File: config.mk
export PLATFORM = ihp-sg13g2
export DESIGN_NAME = melody_seq_flat
export DESIGN_NICKNAME = d
export VERILOG_FILES = /design/src/rtl/melody_seq_if.sv /design/src/rtl/melody_seq.sv /design/src/flat_wrapper.sv
export SDC_FILE = /design/constraint.sdc
export NUM_CORES = 1
export LEC_CHECK = 0
export BUFFER_PORTS_ARGS = -buffer_cell sg13g2_buf_2
export CORE_ASPECT_RATIO = 1.1
export CORE_MARGIN = 20
export CORE_UTILIZATION = 55
export DETAILED_ROUTE_END_ITERATION = 8
export PLACE_DENSITY = 0.78
export SYNTH_ARGS = -nofsm -noshare
export SYNTH_HDL_FRONTEND = slang
export SYNTH_SLANG_ARGS = --single-unit
File: constraint.sdc
create_clock -name sys_clk -period 2.6 [get_ports sys_clk]
set_input_delay 0 -clock sys_clk [delete_from_list [all_inputs] [get_ports sys_clk]]
set_output_delay 0 -clock sys_clk [all_outputs]
set_load 0.02 [all_outputs]
File: src/rtl/melody_seq_if.sv
// melody_seq_if: player controls and buzzer PWM generator drive of the melody sequencer.
interface melody_seq_if;
    logic        start;
    logic        stop;
    logic        loop_en;
    logic [1:0]  vol;
    logic [31:0] counter_arr;
    logic [31:0] counter_ccr;
    logic        pwm_gen_en;
    logic        busy;
    logic [3:0]  note_idx;
    logic        done;
    modport master (
        output start, stop, loop_en, vol,
        input  counter_arr, counter_ccr, pwm_gen_en, busy, note_idx, done
    );
    modport slave (
        input  start, stop, loop_en, vol,
        output counter_arr, counter_ccr, pwm_gen_en, busy, note_idx, done
    );
endinterface

File: src/rtl/melody_seq.sv
// melody_seq: tempo-timed note ROM player driving the buzzer PWM generator period, compare and enable.
module melody_seq #(
    parameter int BEAT_CYCLES = 12_500_000,
    parameter int GAP_CYCLES  = 500_000,
    parameter int SONG_LEN    = 16
) (
    input logic          sys_clk,
    input logic          sys_rst_n,
    melody_seq_if.slave  mel
);
    typedef enum logic [2:0] {IDLE, LOAD, NOTE, GAP, DONE} state_t;
    localparam logic [31:0] PERIOD [8] = '{32'd0, 32'd190840, 32'd170068, 32'd151515,
                                           32'd143266, 32'd127551, 32'd113636, 32'd101214};
    // {code, dur}: do..si, high do (two beats), rest, then end markers
    localparam logic [5:0] SONG [16] = '{6'd4, 6'd8, 6'd12, 6'd16, 6'd20, 6'd24, 6'd28, 6'd33,
                                         6'd0, 6'd60, 6'd60, 6'd60, 6'd60, 6'd60, 6'd60, 6'd60};
    state_t      state_q;
    logic [3:0]  idx_q;
    logic [31:0] arr_q, ccr_q;
    logic        en_q, busy_q, done_q;
    logic [26:0] cnt_q;
    logic [5:0]  entry;
    logic [3:0]  code;
    logic [31:0] base, arr_d, ccr_d;
    logic [26:0] cnt_d;
    always_comb begin
        entry = SONG[idx_q];
        code  = entry[5:2];
        base  = PERIOD[code[3] ? code[2:0] + 3'd1 : code[2:0]];
        arr_d = code == 4'd0 ? 32'd1 : code[3] ? base >> 1 : base;
        ccr_d = arr_d >> ({1'b0, mel.vol} + 3'd1);
        cnt_d = 27'(BEAT_CYCLES) * ({25'd0, entry[1:0]} + 27'd1) - 27'd1;
    end
    always_ff @(posedge sys_clk or negedge sys_rst_n) begin
        if (!sys_rst_n) begin
            state_q <= IDLE;
            idx_q   <= '0;
            arr_q   <= 32'd1;
            ccr_q   <= '0;
            en_q    <= 1'b0;
            busy_q  <= 1'b0;
            done_q  <= 1'b0;
            cnt_q   <= '0;
        end else begin
            done_q <= 1'b0;
            if (mel.stop) begin
                state_q <= IDLE;
                idx_q   <= '0;
                arr_q   <= 32'd1;
                ccr_q   <= '0;
                en_q    <= 1'b0;
                busy_q  <= 1'b0;
            end else begin
                case (state_q)
                    IDLE: if (mel.start) begin
                        state_q <= LOAD;
                        busy_q  <= 1'b1;
                        idx_q   <= '0;
                    end
                    LOAD: if (code == 4'd15) begin
                        if (mel.loop_en) idx_q <= '0;
                        else begin
                            state_q <= DONE;
                            done_q  <= 1'b1;
                            arr_q   <= 32'd1;
                            ccr_q   <= '0;
                        end
                    end else begin
                        state_q <= NOTE;
                        arr_q   <= arr_d;
                        ccr_q   <= ccr_d;
                        en_q    <= code != 4'd0;
                        cnt_q   <= cnt_d;
                    end
                    NOTE: if (cnt_q == '0) begin
                        state_q <= GAP;
                        en_q    <= 1'b0;
                        cnt_q   <= 27'(GAP_CYCLES - 1);
                    end else cnt_q <= cnt_q - 27'd1;
                    // the last ROM slot ends the song even without an end marker
                    GAP: if (cnt_q != '0) cnt_q <= cnt_q - 27'd1;
                    else if (idx_q != 4'(SONG_LEN - 1)) begin
                        idx_q   <= idx_q + 4'd1;
                        state_q <= LOAD;
                    end else if (mel.loop_en) begin
                        idx_q   <= '0;
                        state_q <= LOAD;
                    end else begin
                        state_q <= DONE;
                        done_q  <= 1'b1;
                        arr_q   <= 32'd1;
                        ccr_q   <= '0;
                    end
                    DONE: begin
                        state_q <= IDLE;
                        busy_q  <= 1'b0;
                        idx_q   <= '0;
                    end
                    default: state_q <= IDLE;
                endcase
            end
        end
    end
    assign mel.counter_arr = arr_q;
    assign mel.counter_ccr = ccr_q;
    assign mel.pwm_gen_en  = en_q;
    assign mel.busy        = busy_q;
    assign mel.note_idx    = idx_q;
    assign mel.done        = done_q;
endmodule

File: src/flat_wrapper.sv
// flat-port wrapper written by rule: the top's interface ports become plain ports
module melody_seq_flat 
#(
    parameter int BEAT_CYCLES = 12_500_000,
    parameter int GAP_CYCLES  = 500_000,
    parameter int SONG_LEN    = 16
)
  (sys_clk, sys_rst_n, mel_start, mel_stop, mel_loop_en, mel_vol, mel_counter_arr, mel_counter_ccr, mel_pwm_gen_en, mel_busy, mel_note_idx, mel_done);
  melody_seq_if mel_i ();
  input logic sys_clk;
  input logic sys_rst_n;
  input wire logic [$bits(mel_i.start)-1:0] mel_start;
  input wire logic [$bits(mel_i.stop)-1:0] mel_stop;
  input wire logic [$bits(mel_i.loop_en)-1:0] mel_loop_en;
  input wire logic [$bits(mel_i.vol)-1:0] mel_vol;
  output wire logic [$bits(mel_i.counter_arr)-1:0] mel_counter_arr;
  output wire logic [$bits(mel_i.counter_ccr)-1:0] mel_counter_ccr;
  output wire logic [$bits(mel_i.pwm_gen_en)-1:0] mel_pwm_gen_en;
  output wire logic [$bits(mel_i.busy)-1:0] mel_busy;
  output wire logic [$bits(mel_i.note_idx)-1:0] mel_note_idx;
  output wire logic [$bits(mel_i.done)-1:0] mel_done;
  assign mel_i.start = mel_start;
  assign mel_i.stop = mel_stop;
  assign mel_i.loop_en = mel_loop_en;
  assign mel_i.vol = mel_vol;
  assign mel_counter_arr = mel_i.counter_arr;
  assign mel_counter_ccr = mel_i.counter_ccr;
  assign mel_pwm_gen_en = mel_i.pwm_gen_en;
  assign mel_busy = mel_i.busy;
  assign mel_note_idx = mel_i.note_idx;
  assign mel_done = mel_i.done;
  melody_seq #(.BEAT_CYCLES(BEAT_CYCLES), .GAP_CYCLES(GAP_CYCLES), .SONG_LEN(SONG_LEN)) u_core (.sys_clk(sys_clk), .sys_rst_n(sys_rst_n), .mel(mel_i));
endmodule
# After elaboration in Yosys (flattened, before gate mapping)
# Memories as Yosys holds them, arrays and structs flattened.
# Index checks and enable logic that the tools add are counted.
totals:
  register_bits: 101
  elab_cells: 106
  mem_bits_ro: 352
  memories: 2
  output_inout_bits: 71
classes:
  n_mux: 52
  multipliers: 1
  n_eq_ne: 15
  n_reduce_logical: 16
  add_sub_neg: 6
  magnitude_cmp: 2
  bitwise_logic: 3
  shift: 1
memory_table:
  columns: ["memory", "depth", "width", "rd", "rd_ports_with_merged_regs", "wr", "line", "rtl"]
  rows:
  - ["(name not given)", 8, 32, 1, 0, 0, "melody_seq.sv:29", "base = PERIOD[code[3] ? code[2:0] + 3'd1 : code[2:0]];"]
  - ["(name not given)", 16, 6, 1, 0, 0, "melody_seq.sv:27", "entry = SONG[idx_q];"]
op_table:
  columns: ["op", "count"]
  rows:
  - ["$mux 32", 14]
  - ["$pmux 32 s2", 2]
  - ["$mux 27", 3]
  - ["$pmux 27 s3", 1]
  - ["$sub 27x1->27 const B", 2]
  - ["$shr 32x3->32", 1]
  - ["$logic_not 27->1", 1]
  - ["$mul 19x27->22 const A", 1]
  - ["$mux 3", 9]
  - ["$reduce_bool 27->1", 1]
  - ["$mux 4", 6]
  - ["$pmux 4 s4", 1]
  - ["$mux 6", 2]
  - ["$ne 3x3->1 const B", 4]
  - ["$pmux 3 s4", 1]
  - ["$reduce_and 4->1", 3]
  - ["$reduce_bool 3->1", 4]
  - ["$mux 1", 10]
  - ["$ne 4x4->1 const B", 2]
  - ["$add 2x1->3 const B", 2]
  - ["$eq 3x2->1 const B", 2]
  - ["$ne 3x2->1 const B", 2]
  - ["$pmux 1 s2", 3]
  - ["$reduce_and 3->1", 2]
  - ["17 further kinds", 17]

# Logic depth before layout (Yosys ltp)
# Gate-level depths: netlist of the first run.
logic_depth:
  word_depth: 16
  depth_mapped: 11
  mapped_depth_nobuf: 7

# Worst setup path after synthesis of the first run
# Ideal clock, no wire load.
synth_timing:
  path_type: "reg2reg"
  start: "register u_core.cnt_q[0]"
  end: "register u_core.cnt_q[4]"
  setup_time_ns: 0.123
  required_ns: 2.477
  n_path_buf: 4
  period_less_slack_ns: 1.511
  path_stages_with_launch: 12
  setup_slack_ns: 1.089
  t_arrival_ns: 1.388
  path_cell_list: "dfrbpq_1 -> buf_8 -> nor4_2 -> nand3_1 -> buf_4 -> or4_1 -> o21ai_1 -> buf_8 -> inv_8 -> buf_16 -> o21ai_1 -> a21oi_1"
synth_via:
  elab_chain_cells: 3
  word_cells_on_any_way: 8
synth_lines:
  columns: ["item", "line", "rtl"]
  rows:
  - ["start: declaration", "melody_seq.sv:21", "logic [26:0] cnt_q;"]
  - ["start signal: assignment", "melody_seq.sv:73", "cnt_q <= cnt_d;"]
  - ["start signal: assignment", "melody_seq.sv:78", "cnt_q <= 27'(GAP_CYCLES - 1);"]
  - ["start signal: assignment", "melody_seq.sv:79", "end else cnt_q <= cnt_q - 27'd1;"]
  - ["$sub 27x1->27, or another cell as far along", "melody_seq.sv:79, melody_seq.sv:81", null]
  - ["$mux 27, or another cell as far along", "melody_seq.sv:81", "GAP: if (cnt_q != '0) cnt_q <= cnt_q - 27'd1;"]
  - ["$pmux 27 s3 or $reduce_and 4->1 (tied branches)", null, null]
# Parallel ways exist; a longest one is shown, timed or not. The select of a mux whose other input is x is not followed.
# A chain may end at the register's enable or synchronous reset.

# Worst setup path after layout of the first run
layout_timing:
  start: "register u_core.state_q[2]"
  end: "register u_core.ccr_q[21], in the netlist u_core.mel.counter_ccr[21]"
layout_via:
  elab_chain_cells: 3
  word_cells_on_any_way: 8
layout_lines:
  columns: ["item", "line", "rtl"]
  rows:
  - ["start: declaration", "melody_seq.sv:17", "state_t state_q;"]
  - ["start signal: assignment", "melody_seq.sv:36", "state_q <= IDLE;"]
  - ["start signal: assignment", "melody_seq.sv:47", "state_q <= IDLE;"]
  - ["start signal: assignment", "melody_seq.sv:56", "state_q <= LOAD;"]
  - ["$eq 3x2->1 or $eq 3x1->1 (tied branches)", "melody_seq.sv:54", "case (state_q)"]
  - ["$ne 3x3->1 (no line), or another cell as far along", null, null]
  - ["$reduce_and 3->1 (no line) or $mux 32 (tied branches)", null, null]
  - ["end signal: assignment", "melody_seq.sv:71", "ccr_q <= ccr_d;"]
  - ["end: declaration", "melody_seq.sv:19", "logic [31:0] arr_q, ccr_q;"]
# Parallel ways exist; a longest one is shown, timed or not.

==> metrics.md, run 1 <==
| Metric | Value |
|---|---|
| Maximum fanout along the worst path | 8 |
| Max-capacitance violation count | 0 |
| Area fraction of the dominant cell type after synthesis | 49.8% |
| Stages on worst setup path | 7 |
| WHS Path Cells | 4 |
| Unrepaired setup endpoints after global routing | no |
| Initial antenna violation count | 0 |
| Dominant cell type by area after synthesis | dfrbpq_1 |
| Required time reported for the critical path endpoint | around 2.8 ns |
| Leading post-synthesis cells by cell area | dfrbpq_1, o21ai_1, a21oi_1 |
| Largest net degree at the start of global routing | 17 |
| Top flip-flop cell by instance count after synthesis | dfrbpq_1 |
| Number of nets still failing antenna checks after routing | 0 |
| Sum of net half-perimeters after detailed placement | ~16000 um |
| Dominant delay contributor by cell family on the critical path | simple AND/OR/NAND/NOR gates |
| I/O pin count | 78 |
| Post-synthesis area per instance | around 15 um2 |
| Count of unresolved DRC violations after routing | 0 |
| Syn nets | ~650 |
| Wire length after detailed routing | 20200 um |
| Number of max-slew violations in the final report | 0 |
| Horizontal die dimension | roughly 170 um |
| Result of the run | finished, violations left |
| DR WL/cell | 26.2 um |
| Post-CTS setup repair buffer count | 0 |
| Congestion Overflow GR | 0 |
| Critical R2R Launch | u_core.state_q[2] |
| Worst path buffer plus inverter count | 2 |
| 1st-pass router iterations | 5 |
| Post-placement cell count | 740 |
| Layout Nets | 770 |
| Number of well taps | 0 |
| Count of instances resized after the clock tree is built | 0 |
| Min Clock Period, post-route | a little over 2 ns |
| Setup slack of the worst register-to-register path | between 0.5 and 0.6 ns |
| CTS tree | built |
| Via count of the first global-routing pass | roughly 4900 |
| Die height | roughly 180 um |
| Avg Vias per Cell | between 6 and 7 |
| XOR/XNOR share of the synthesized area | less than 1% |
| End point of the most critical hold path | u_core.mel.counter_ccr[16] |
| Post-route worst hold slack | roughly 0.050 ns |
| Total negative setup slack | 0 ns |
| Count of fill cells added during filler insertion | approximately 900 |
| Floorplan die area | approximately 0.030 mm2 |
| Relative slew margins | between 80% and 90% |
| Critical Path Start Type | flop |
| Start point of the worst hold path | mel_vol[1] |
| Measured slew at the worst slew-check pin | just under 0.5 ns |
| Number of max-fanout violations in the final report | 1 |
| Leak | 444 nW |
| Core ar. | 0.0174 mm2 |
| # port buffers | a little under 80 |
| Seq cells post-synth | ~100 |
| Post-synthesis cell count | 647 |
| Std cell rows | 36 |
| Critical path start-end classification | reg -> reg |
| Area delta synth->final | 12.3% |
| Total vias in the final route | roughly 5100 |
| Ordered cell list for the critical path | nand2b_1, nor2_1, nand2_1, o21ai_1, buf_2, buf_1, and2_1 |
| Ratio of cells with drive above 1 in the final layout | between 10% and 20% |
| CTS buffer count | 17 |
| Library cell contributing the largest single delay on the critical path | o21ai_1 |
| Largest family of logic cells by synthesized area | simple AND/OR/NAND/NOR gates |
| Reg2Reg Depth | 7 |
| Worst flop-to-flop path endpoint | u_core.mel.counter_ccr[21] |
| Share of the synthesized area in compound gates (AO/OA/AOI/OAI) | around a fifth |
| Mux contribution to synthesized area | less than 1% |
| Tcrit/Tclk final | between 70 and 80% |
| First-iteration detailed-routing DRC count | about 380 |
| Peak per-stage delay on the critical path | roughly 0.45 ns |
| Htree depth | 4 |
| Hold Fails Final Rpt | 0 |
| Count of antenna diodes in the layout | 0 |
| Peak ir drop on the vdd network | 0.00314 V |
| Global-route wire length before repair | approximately 32000 um |
| Final standard cell count with taps included and fillers excluded | around 770 |
| Clock Pin Slew Worst Setup and Hold Paths | approximately 0.040 ns |
| Source-to-sink clock delay at the later pin of the worst-skew pair | around 0.34 ns |
| Kind of capture point of the worst setup path | flop |
| Kind of path behind the tightest hold check | in -> reg |
| Ys Warns | 1 |
| Final Setup Violations | 0 |
| Setup slack after layout | between 0.5 and 0.6 ns |
| Initial core utilization | 57.2% |
| TritonCTS sink count | roughly 100 |
| Total of hold buffers inserted after clock tree synthesis | 4 |
| Cell Pwr Density | 340 mW/mm2 |
| Violated checks | max-fanout violations |
| Distinct cells, synth | 33 |
| Sequential area share after synthesis | 49.8% |
| Weighted congestion at the end of routability-driven global placement | 0.534 |
| Post-placement setup slack | between 0.6 and 0.7 ns |
| Buffer levels on the longest clock path | 2 |
| Max Freq | 0.494 GHz |
| Share of synthesized cell area in and, or, nand and nor gates | 21.8% |
| Clk Tree Root Cell | buf_4 |
| Arr. time, crit path | between 2 and 2.5 ns |
| Cell area after synthesis | 0.00994 mm2 |
| Worst setup skew after layout | approximately 0.0056 ns |
| Total track usage | 8.90% |
-- tightest hold or removal path: stages --
cell and delay, ns:
buf_2 0.08, nor2_1 0.09, nand2_1 0.11, o21ai_1 0.07
-- worst max-delay path by stage --
stage | startpoint | to | slack (ns)
after floorplan | u_core.cnt_q[0] | u_core.cnt_q[4] | 1.09
after global placement | u_core.cnt_q[0] | u_core.cnt_q[1] | 0.69
after detailed placement | u_core.cnt_q[0] | u_core.cnt_q[5] | 0.60
after CTS | u_core.state_q[2] | u_core.mel.counter_ccr[21] | 0.57
after global routing | u_core.state_q[2] | u_core.mel.counter_ccr[21] | 0.37
final | u_core.state_q[2] | u_core.mel.counter_ccr[21] | 0.58
-- kinds of logic after synthesis --
logic type	after synthesis
XOR/XNOR	4
multiplexers	2
buffers and inverters	84
AO/OA/AOI/OAI	208
AND/OR/NAND/NOR	248
flip-flops	101
-- sequential cells by signal (all words and copies together), names as in the netlist --
register / count
u_core.mel.counter_arr: 32
u_core.mel.counter_ccr: 32
u_core.mel.pwm_gen_en: 1
u_core.mel.done: 1
u_core.cnt_q: 27
u_core.mel.busy: 1
u_core.mel.note_idx: 4
u_core.state_q: 3
-- where the power goes --
part	total [W]	internal (W)	switching (W)
Clock	0.000864	0.000477	0.000386
Sequential	0.00236	0.00229	0.0000760
Combinational	0.000572	0.000199	0.000374
Total	0.00380	0.00296	0.000836
-- layout make-up --
class                           count  area, um2  area share [%]
Clock buffer                       17        392            3.51
Clock inverter                     11       59.9           0.536
Sequential cell                   101       4950            44.3
Multi-Input combinational cell    462       4300            38.5
Inverter                           28        165            1.48
Timing Repair Buffer              153       1300            11.6
-- cell usage after synthesis (10+ instances only) --
cell        n
nor2b_1    12
nor4_1     11
nand3_1    14
a21o_1     26
nor2_1     45
a21oi_1    61
dfrbpq_1  101
and2_1     37
buf_1      40
o21ai_1   102
nor3_1     14
buf_2      10
inv_1      27
nand2b_1   18
nand2_1    66
a22oi_1    12
-- per-layer routing --
layer   vias up  global-route usage (%)  part of all wire, %  wire length, um
Metal1     2537                       -                    -                -
Metal2     2317                    24.0                   52            10500
Metal3      236                    12.7                   42             8410
Metal4        8                   0.281                  6.2             1250
Metal5        -                       0                 0.30               60
-- placed cells by master, fill, tap and decap left out --
| master | synthesis | final |
|---|---|---|
| a21o_1 | 26 | 26 |
| a21oi_1 | 61 | 61 |
| a221oi_1 | 7 | 7 |
| a22oi_1 | 12 | 12 |
| and2_1 | 37 | 37 |
| and3_1 | 2 | 2 |
| buf_1 | 40 | 70 |
| buf_2 | 10 | 78 |
| buf_4 | 2 | 2 |
| buf_8 | 3 | 16 |
| dfrbpq_1 | 101 | 101 |
| dlygate4sd3_1 | 0 | 4 |
| inv_1 | 27 | 38 |
| inv_8 | 1 | 1 |
| mux2_1 | 2 | 2 |
| nand2_1 | 66 | 66 |
| nand2_2 | 2 | 2 |
| nand2b_1 | 18 | 18 |
| nand3_1 | 14 | 14 |
| nand3b_1 | 4 | 4 |
| nand4_1 | 4 | 4 |
| nor2_1 | 45 | 45 |
| nor2b_1 | 12 | 12 |
| nor3_1 | 14 | 14 |
| nor3_2 | 1 | 1 |
| nor4_1 | 11 | 11 |
| nor4_2 | 2 | 2 |
| o21ai_1 | 102 | 102 |
| or2_1 | 8 | 8 |
| or3_1 | 6 | 6 |
| or4_1 | 2 | 2 |
| xnor2_1 | 3 | 3 |
| xor2_1 | 1 | 1 |
-- through the flow --
step	instance area, um2	total power, W	utilization [%]
after CTS	11200	0.00382	64.2
final	11200	0.00380	64.2
after detailed placement	10600	0.00295	61.3
after floorplan	9940	0.00277	-
after global placement	10600	0.00293	61.3
after global routing	11200	0.00394	64.2
(Power assumes the default switching activity.)
==> run 2, diff against run 1 <==
--- a/config.mk
+++ b/config.mk
@@ -8,7 +8,7 @@
 export BUFFER_PORTS_ARGS = -buffer_cell sg13g2_buf_2
 export CORE_ASPECT_RATIO = 1.1
 export CORE_MARGIN = 20
-export CORE_UTILIZATION = 55
+export CORE_UTILIZATION = 52
 export DETAILED_ROUTE_END_ITERATION = 8
 export PLACE_DENSITY = 0.78
 export SYNTH_ARGS = -nofsm -noshare
==> constraint.sdc (replaced) <==
create_clock -name sys_clk -period 1.75 [get_ports sys_clk]
set_input_delay 0 -clock sys_clk [delete_from_list [all_inputs] [get_ports sys_clk]]
set_output_delay 0 -clock sys_clk [all_outputs]
set_load 0.02 [all_outputs]
==> run 2 against run 1 <==
- the flow still finishes with violations (max-fanout violations)
- maximum frequency grew 23%
- clock-buffer cell count stayed put
- hold slack worse by 0.016 ns
- critical path depth is 2 higher
- sequential share of layout area fell by 1.9 points
- combinational power increased by 51%
- largest power group unchanged
==> metrics.md, run 2 (synthesized netlist as in run 1, its figures left out) <==
| Metric | Value |
|---|---|
| Number of nets still failing antenna checks after routing | 0 |
| Area delta synth->final | 17.4% |
| Kind of capture point of the worst setup path | flop |
| Horizontal die dimension | around 170 um |
| I/O pin count | 78 |
| Cell Pwr Density | around 550 mW/mm2 |
| Count of fill cells added during filler insertion | ~980 |
| Count of antenna diodes in the layout | 0 |
| Critical path start-end classification | reg -> reg |
| Peak ir drop on the vdd network | about 0.0073 V |
| Clock Pin Slew Worst Setup and Hold Paths | 0.03 ns |
| Ratio of cells with drive above 1 in the final layout | between 10% and 20% |
| First-iteration detailed-routing DRC count | about 370 |
| Worst setup skew after layout | slightly above 0.006 ns |
| Wire length after detailed routing | about 21000 um |
| Via count of the first global-routing pass | 5082 |
| Source-to-sink clock delay at the later pin of the worst-skew pair | ~0.30 ns |
| Detailed-routed wire length on Metal3 | around 9000 um |
| Initial antenna violation count | 0 |
| # port buffers | 77 |
| Measured slew at the worst slew-check pin | between 0.2 and 0.3 ns |
| Floorplan die area | around 0.032 mm2 |
| Count of unresolved DRC violations after routing | 0 |
| Die height | between 150 and 200 um |
| Required time reported for the critical path endpoint | slightly below 2 ns |
| DR top layer | Metal5 |
| Metal2 layer wirelength in the final routing | about 11000 um |
| Post-placement setup slack | ~0.13 ns |
| 1st-pass router iterations | 5 |
| Core ar. | about 0.018 mm2 |
| Relative slew margins | between 80 and 90% |
| Clk Tree Root Cell | buf_8 |
| Weighted congestion at the end of routability-driven global placement | slightly below 0.5 |
| Total negative setup slack | 0 ns |
| Setup slack of the worst register-to-register path | 0.1 ns |
| Buffer levels on the longest clock path | 2 |
| Leak | roughly 480 nW |
| TritonCTS sink count | approximately 100 |
| Min Clock Period, post-route | between 1.5 and 2 ns |
| CTS buffer count | 17 |
| Sum of net half-perimeters after detailed placement | approximately 16000 um |
| Htree depth | 4 |
| Total track usage | 8.90% |
| Hold Fails Final Rpt | 0 |
| Congestion Overflow GR | 0 |
| Maximum fanout along the worst path | 6 |
| Final Setup Violations | 0 |
| Violated checks | max-fanout violations |
| Result of the run | finished, violations left |
| Initial core utilization | between 50% and 60% |
| Setup slack after layout | roughly 0.10 ns |
| Max-capacitance violation count | 0 |
| Std cell rows | 37 |
| Largest net degree at the start of global routing | 17 |
| Metal4 Routed Length | roughly 1100 um |
| DR WL/cell | 26.2 um |
| CTS tree | built |
| Layout Nets | 789 |
| Commonest non-fill, non-tap cells in the layout | o21ai_1, dfrbpq_1, buf_1 |
| Critical Path Start Type | flop |
| Global-route wire length before repair | approximately 33000 um |
| Arr. time, crit path | between 1.5 and 2 ns |
| Most common library cell in the layout ignoring fill and taps | o21ai_1 |
| Number of max-slew violations in the final report | 0 |
| Max Freq | roughly 0.61 GHz |
| Total vias in the final route | approximately 5300 |
| Number of max-fanout violations in the final report | 1 |
| Number of well taps | 0 |
| Avg Vias per Cell | 6.66 |
| Kind of path behind the tightest hold check | in -> reg |
| Tcrit/Tclk final | a little over nine tenths |
-- run 2: path summary, 6_finish.rpt --
check / cells after the start / start / endpoint
max: 9 / u_core.cnt_q[0] / u_core.cnt_q[11]
min: 4 / mel_vol[0] / u_core.mel.counter_ccr[9]
max reg2reg: 9 / u_core.cnt_q[0] / u_core.cnt_q[11]
min reg2reg: 1 / u_core.mel.counter_ccr[24] / u_core.mel.counter_ccr[24]
max in group asynchronous: 4 / sys_rst_n / u_core.mel.counter_ccr[5]
min in group asynchronous: 2 / sys_rst_n / u_core.cnt_q[22]
-- run 2: area by class of cell --
class | instances | area [um2] | share of cell area, %
Sequential cell | 101 | 4950 | 42.4
Inverter | 28 | 165 | 1.42
Multi-Input combinational cell | 462 | 4310 | 37.0
Clock buffer | 17 | 749 | 6.42
Clock inverter | 11 | 59.9 | 0.513
Timing Repair Buffer | 172 | 1430 | 12.3
-- run 2: timing repair --
action | CTS | global route
gates resized for setup | 0 | 1
endpoints found under the setup margin | 0 | 25
endpoints found under the hold margin | 2 | 0
setup buffers | 0 | 3
hold buffers | 3 | 0
-- run 2: stage by stage --
| stage | total power (W) | utilization (%) | cells | area [um2] | hold slack (ns) |
|---|---|---|---|---|---|
| after global placement | 0.00436 | 58.6 | 757 | 10800 | 0.205 |
| after detailed placement | 0.00439 | 58.6 | 757 | 10800 | 0.213 |
| after CTS | 0.00649 | 63.2 | 788 | 11600 | 0.00983 |
| after floorplan | 0.00411 | - | 647 | 9940 | 0.0970 |
| after global routing | 0.00670 | 63.4 | 791 | 11700 | 0.0186 |
| final | 0.00646 | 63.4 | 791 | 11700 | 0.0337 |
-- run 2: worst max-delay path: stages (launching register included) --
cell	delay, ns
dfrbpq_1	0.23
nor4_2	0.18
nand3_1	0.17
buf_1	0.12
nor4_2	0.19
buf_1	0.19
buf_1	0.16
a21oi_1	0.12
a21oi_1	0.10
a21o_1	0.08
-- run 2: per-layer routing --
layer / vias to the layer above / track usage (%)
Metal5: - / 0
Metal2: 2446 / 22.9
Metal1: 2582 / -
Metal4: 4 / 0.243
Metal3: 239 / 13.5
-- run 2: report_power, final --
| part | internal (W) | total [W] | switching (W) |
|---|---|---|---|
| combinational | 0.000307 | 0.000861 | 0.000554 |
| clock | 0.00139 | 0.00208 | 0.000689 |
| sequential | 0.00341 | 0.00353 | 0.000119 |
==> run 3, diff against run 2 <==
--- a/config.mk
+++ b/config.mk
@@ -6,11 +6,14 @@
 export NUM_CORES = 1
 export LEC_CHECK = 0
 export BUFFER_PORTS_ARGS = -buffer_cell sg13g2_buf_2
+export CELL_PAD_IN_SITES_DETAIL_PLACEMENT = 0
+export CELL_PAD_IN_SITES_GLOBAL_PLACEMENT = 1
 export CORE_ASPECT_RATIO = 1.1
 export CORE_MARGIN = 20
-export CORE_UTILIZATION = 52
+export CORE_UTILIZATION = 41
 export DETAILED_ROUTE_END_ITERATION = 8
-export PLACE_DENSITY = 0.78
+export PLACE_DENSITY_LB_ADDON = 0.1
 export SYNTH_ARGS = -nofsm -noshare
 export SYNTH_HDL_FRONTEND = slang
 export SYNTH_SLANG_ARGS = --single-unit
+export TNS_END_PERCENT = 10
==> run 3 against run 2 <==
- the run still ends with max-fanout violations unresolved
- maximum frequency decreased by 0.54%
- routed wire length rose by 5.6%
- design area up 0.58%
- critical path depth rose by 1
- non-clock buffer count rose by 3
- sequential power about the same
- combinational power is 2% higher
==> metrics.md, run 3 (synthesized netlist as in run 1, its figures left out) <==
| Metric | Value |
|---|---|
| Measured slew at the worst slew-check pin | 0.380 ns |
| I/O pin count | 78 |
| Count of unresolved DRC violations after routing | 0 |
| Horizontal die dimension | 188 um |
| Source-to-sink clock delay at the later pin of the worst-skew pair | ~0.31 ns |
| Initial antenna violation count | 0 |
| Count of fill cells added during filler insertion | about 1400 |
| 1st-pass router iterations | 4 |
| Result of the run | finished, violations left |
| Required time reported for the critical path endpoint | 1.92 ns |
| Total net switching power | roughly 0.0014 W |
| Initial core utilization | around 42% |
| Sum of net half-perimeters after detailed placement | ~17000 um |
| Violated checks | max-fanout violations |
| Combinational group share of total power | a little over an eighth |
| Critical path start-end classification | reg -> reg |
| Most common library cell in the layout ignoring fill and taps | o21ai_1 |
| Dominant delay contributor by cell family on the critical path | simple AND/OR/NAND/NOR gates |
| Leak | 798 nW |
| Global-route wire length before repair | between 30000 and 40000 um |
| Library cell contributing the largest single delay on the critical path | nand3_1 |
| Critical Path Start Type | flop |
| Core ar. | 0.0235 mm2 |
| Std cell rows | 42 |
| Switching fraction of total power | 21.2% |
| Total vias in the final route | just over 5000 |
| Total Power | about 0.0065 W |
| Number of nets still failing antenna checks after routing | 0 |
| Htree depth | 4 |
| Max Freq | 0.603 GHz |
| Worst setup skew after layout | 0.0133 ns |
| Ratio of cells with drive above 1 in the final layout | 14.6% |
| Commonest non-fill, non-tap cells in the layout | o21ai_1, dfrbpq_1, buf_2 |
| CTS tree | built |
| Tcrit/Tclk final | 94.8% |
| Post-route worst hold slack | 0.0926 ns |
| Buffer levels on the longest clock path | 2 |
| Peak per-stage delay on the critical path | between 0.2 and 0.25 ns |
| Share of power burned in the clock network | 32.2% |
| First-iteration detailed-routing DRC count | a little over 300 |
| Weighted congestion at the end of routability-driven global placement | between 0.5 and 0.6 |
| # port buffers | 77 |
| Peak ir drop on the vdd network | ~0.01 V |
| Floorplan die area | ~0.038 mm2 |
| Final Setup Violations | 0 |
| Layout Nets | just under 800 |
| Die height | a little over 200 um |
| Worst path buffer plus inverter count | 4 |
| Largest net degree at the start of global routing | 17 |
| Kind of capture point of the worst setup path | flop |
| Wire length after detailed routing | around 22000 um |
| Avg Vias per Cell | ~6.5 |
| Clock Pin Slew Worst Setup and Hold Paths | approximately 0.03 ns |
| Post-placement setup slack | 0.125 ns |
| Sequential fraction of design power | between 50% and 60% |
| DR WL/cell | around 28 um |
| TritonCTS sink count | slightly above 100 |
| Hold Fails Final Rpt | 0 |
| Maximum fanout along the worst path | 8 |
| Count of antenna diodes in the layout | 0 |
| Arr. time, crit path | between 1.5 and 2 ns |
| Setup slack after layout | around 0.09 ns |
| Ordered cell list for the critical path | nor4_1, nand3_1, buf_1, or4_1, o21ai_1, buf_8, inv_8, buf_1, a21oi_1, a21oi_1 |
| Clk Tree Root Cell | buf_8 |
| Internal cell power | slightly above 0.005 W |
| Number of max-fanout violations in the final report | 1 |
| CTS buffer count | 17 |
| Number of max-slew violations in the final report | 0 |
| Area delta synth->final | 18.0% |
| Kind of path behind the tightest hold check | in -> reg |
| Max-capacitance violation count | 0 |
| Number of well taps | 0 |
| Congestion Overflow GR | 0 |
| Min Clock Period, post-route | approximately 1.7 ns |
| Via count of the first global-routing pass | roughly 5100 |
| Relative slew margins | a little over four fifths |
| Cell Pwr Density | 553 mW/mm2 |
| Total track usage | 7.70% |
run 3: metal layers:
layer	up-vias	wire (um)	GRT usage, %
Metal1	2594	-	-
Metal2	2380	11900	20.8
Metal3	161	9080	11.1
Metal4	0	844	0
Metal5	-	0	0
run 3: area by class of cell:
cell class	count	area [um2]	share of cell area, %
Sequential cell	101	4950	42.2
Clock inverter	11	59.9	0.510
Inverter	28	165	1.41
Multi-Input combinational cell	462	4320	36.8
Timing Repair Buffer	175	1490	12.7
Clock buffer	17	749	6.39
run 3: worst min-delay path, stage by stage:
cell     delay (ns)
buf_2          0.10
nor2b_1        0.12
nor3_1         0.05
o21ai_1        0.07
run 3: metrics by stage:
step                         TNS [ns]  instances  util [%]  area, um2
after CTS                           0        790      49.8      11700
after global routing      -0.00000488        794      50.0      11700
final                               0        794      50.0      11700
after detailed placement            0        759      46.1      10800
after floorplan                     0        647         -       9940
after global placement              0        759      46.1      10800
run 3: timing repair:
action                     CTS  global route
setup buffers                0             4
resized for setup            0             2
setup endpoints to repair    0             5
hold buffers                 3             0
hold endpoints to repair     4             0
run 3: final timing paths:
check / startpoint / to / slack [ns] / cells after the start
max: u_core.cnt_q[7] / u_core.cnt_q[18] / 0.09 / 10
min in group asynchronous: sys_rst_n / u_core.mel.counter_arr[6] / 0.28 / 2
min reg2reg: u_core.mel.counter_arr[18] / u_core.mel.counter_arr[18] / 0.27 / 1
max reg2reg: u_core.cnt_q[7] / u_core.cnt_q[18] / 0.09 / 10
min: mel_vol[0] / u_core.mel.counter_ccr[0] / 0.09 / 4
max in group asynchronous: sys_rst_n / u_core.mel.counter_ccr[24] / 0.85 / 5
run 3: power by group through the flow:
stage	combinational (W)	clock, W	sequential (W)
final	0.000874	0.00209	0.00353
after global routing	0.000980	0.00223	0.00355
after CTS	0.000886	0.00213	0.00353
after detailed placement	0.000878	0	0.00356
after global placement	0.000873	0	0.00355
after floorplan	0.000526	0	0.00359
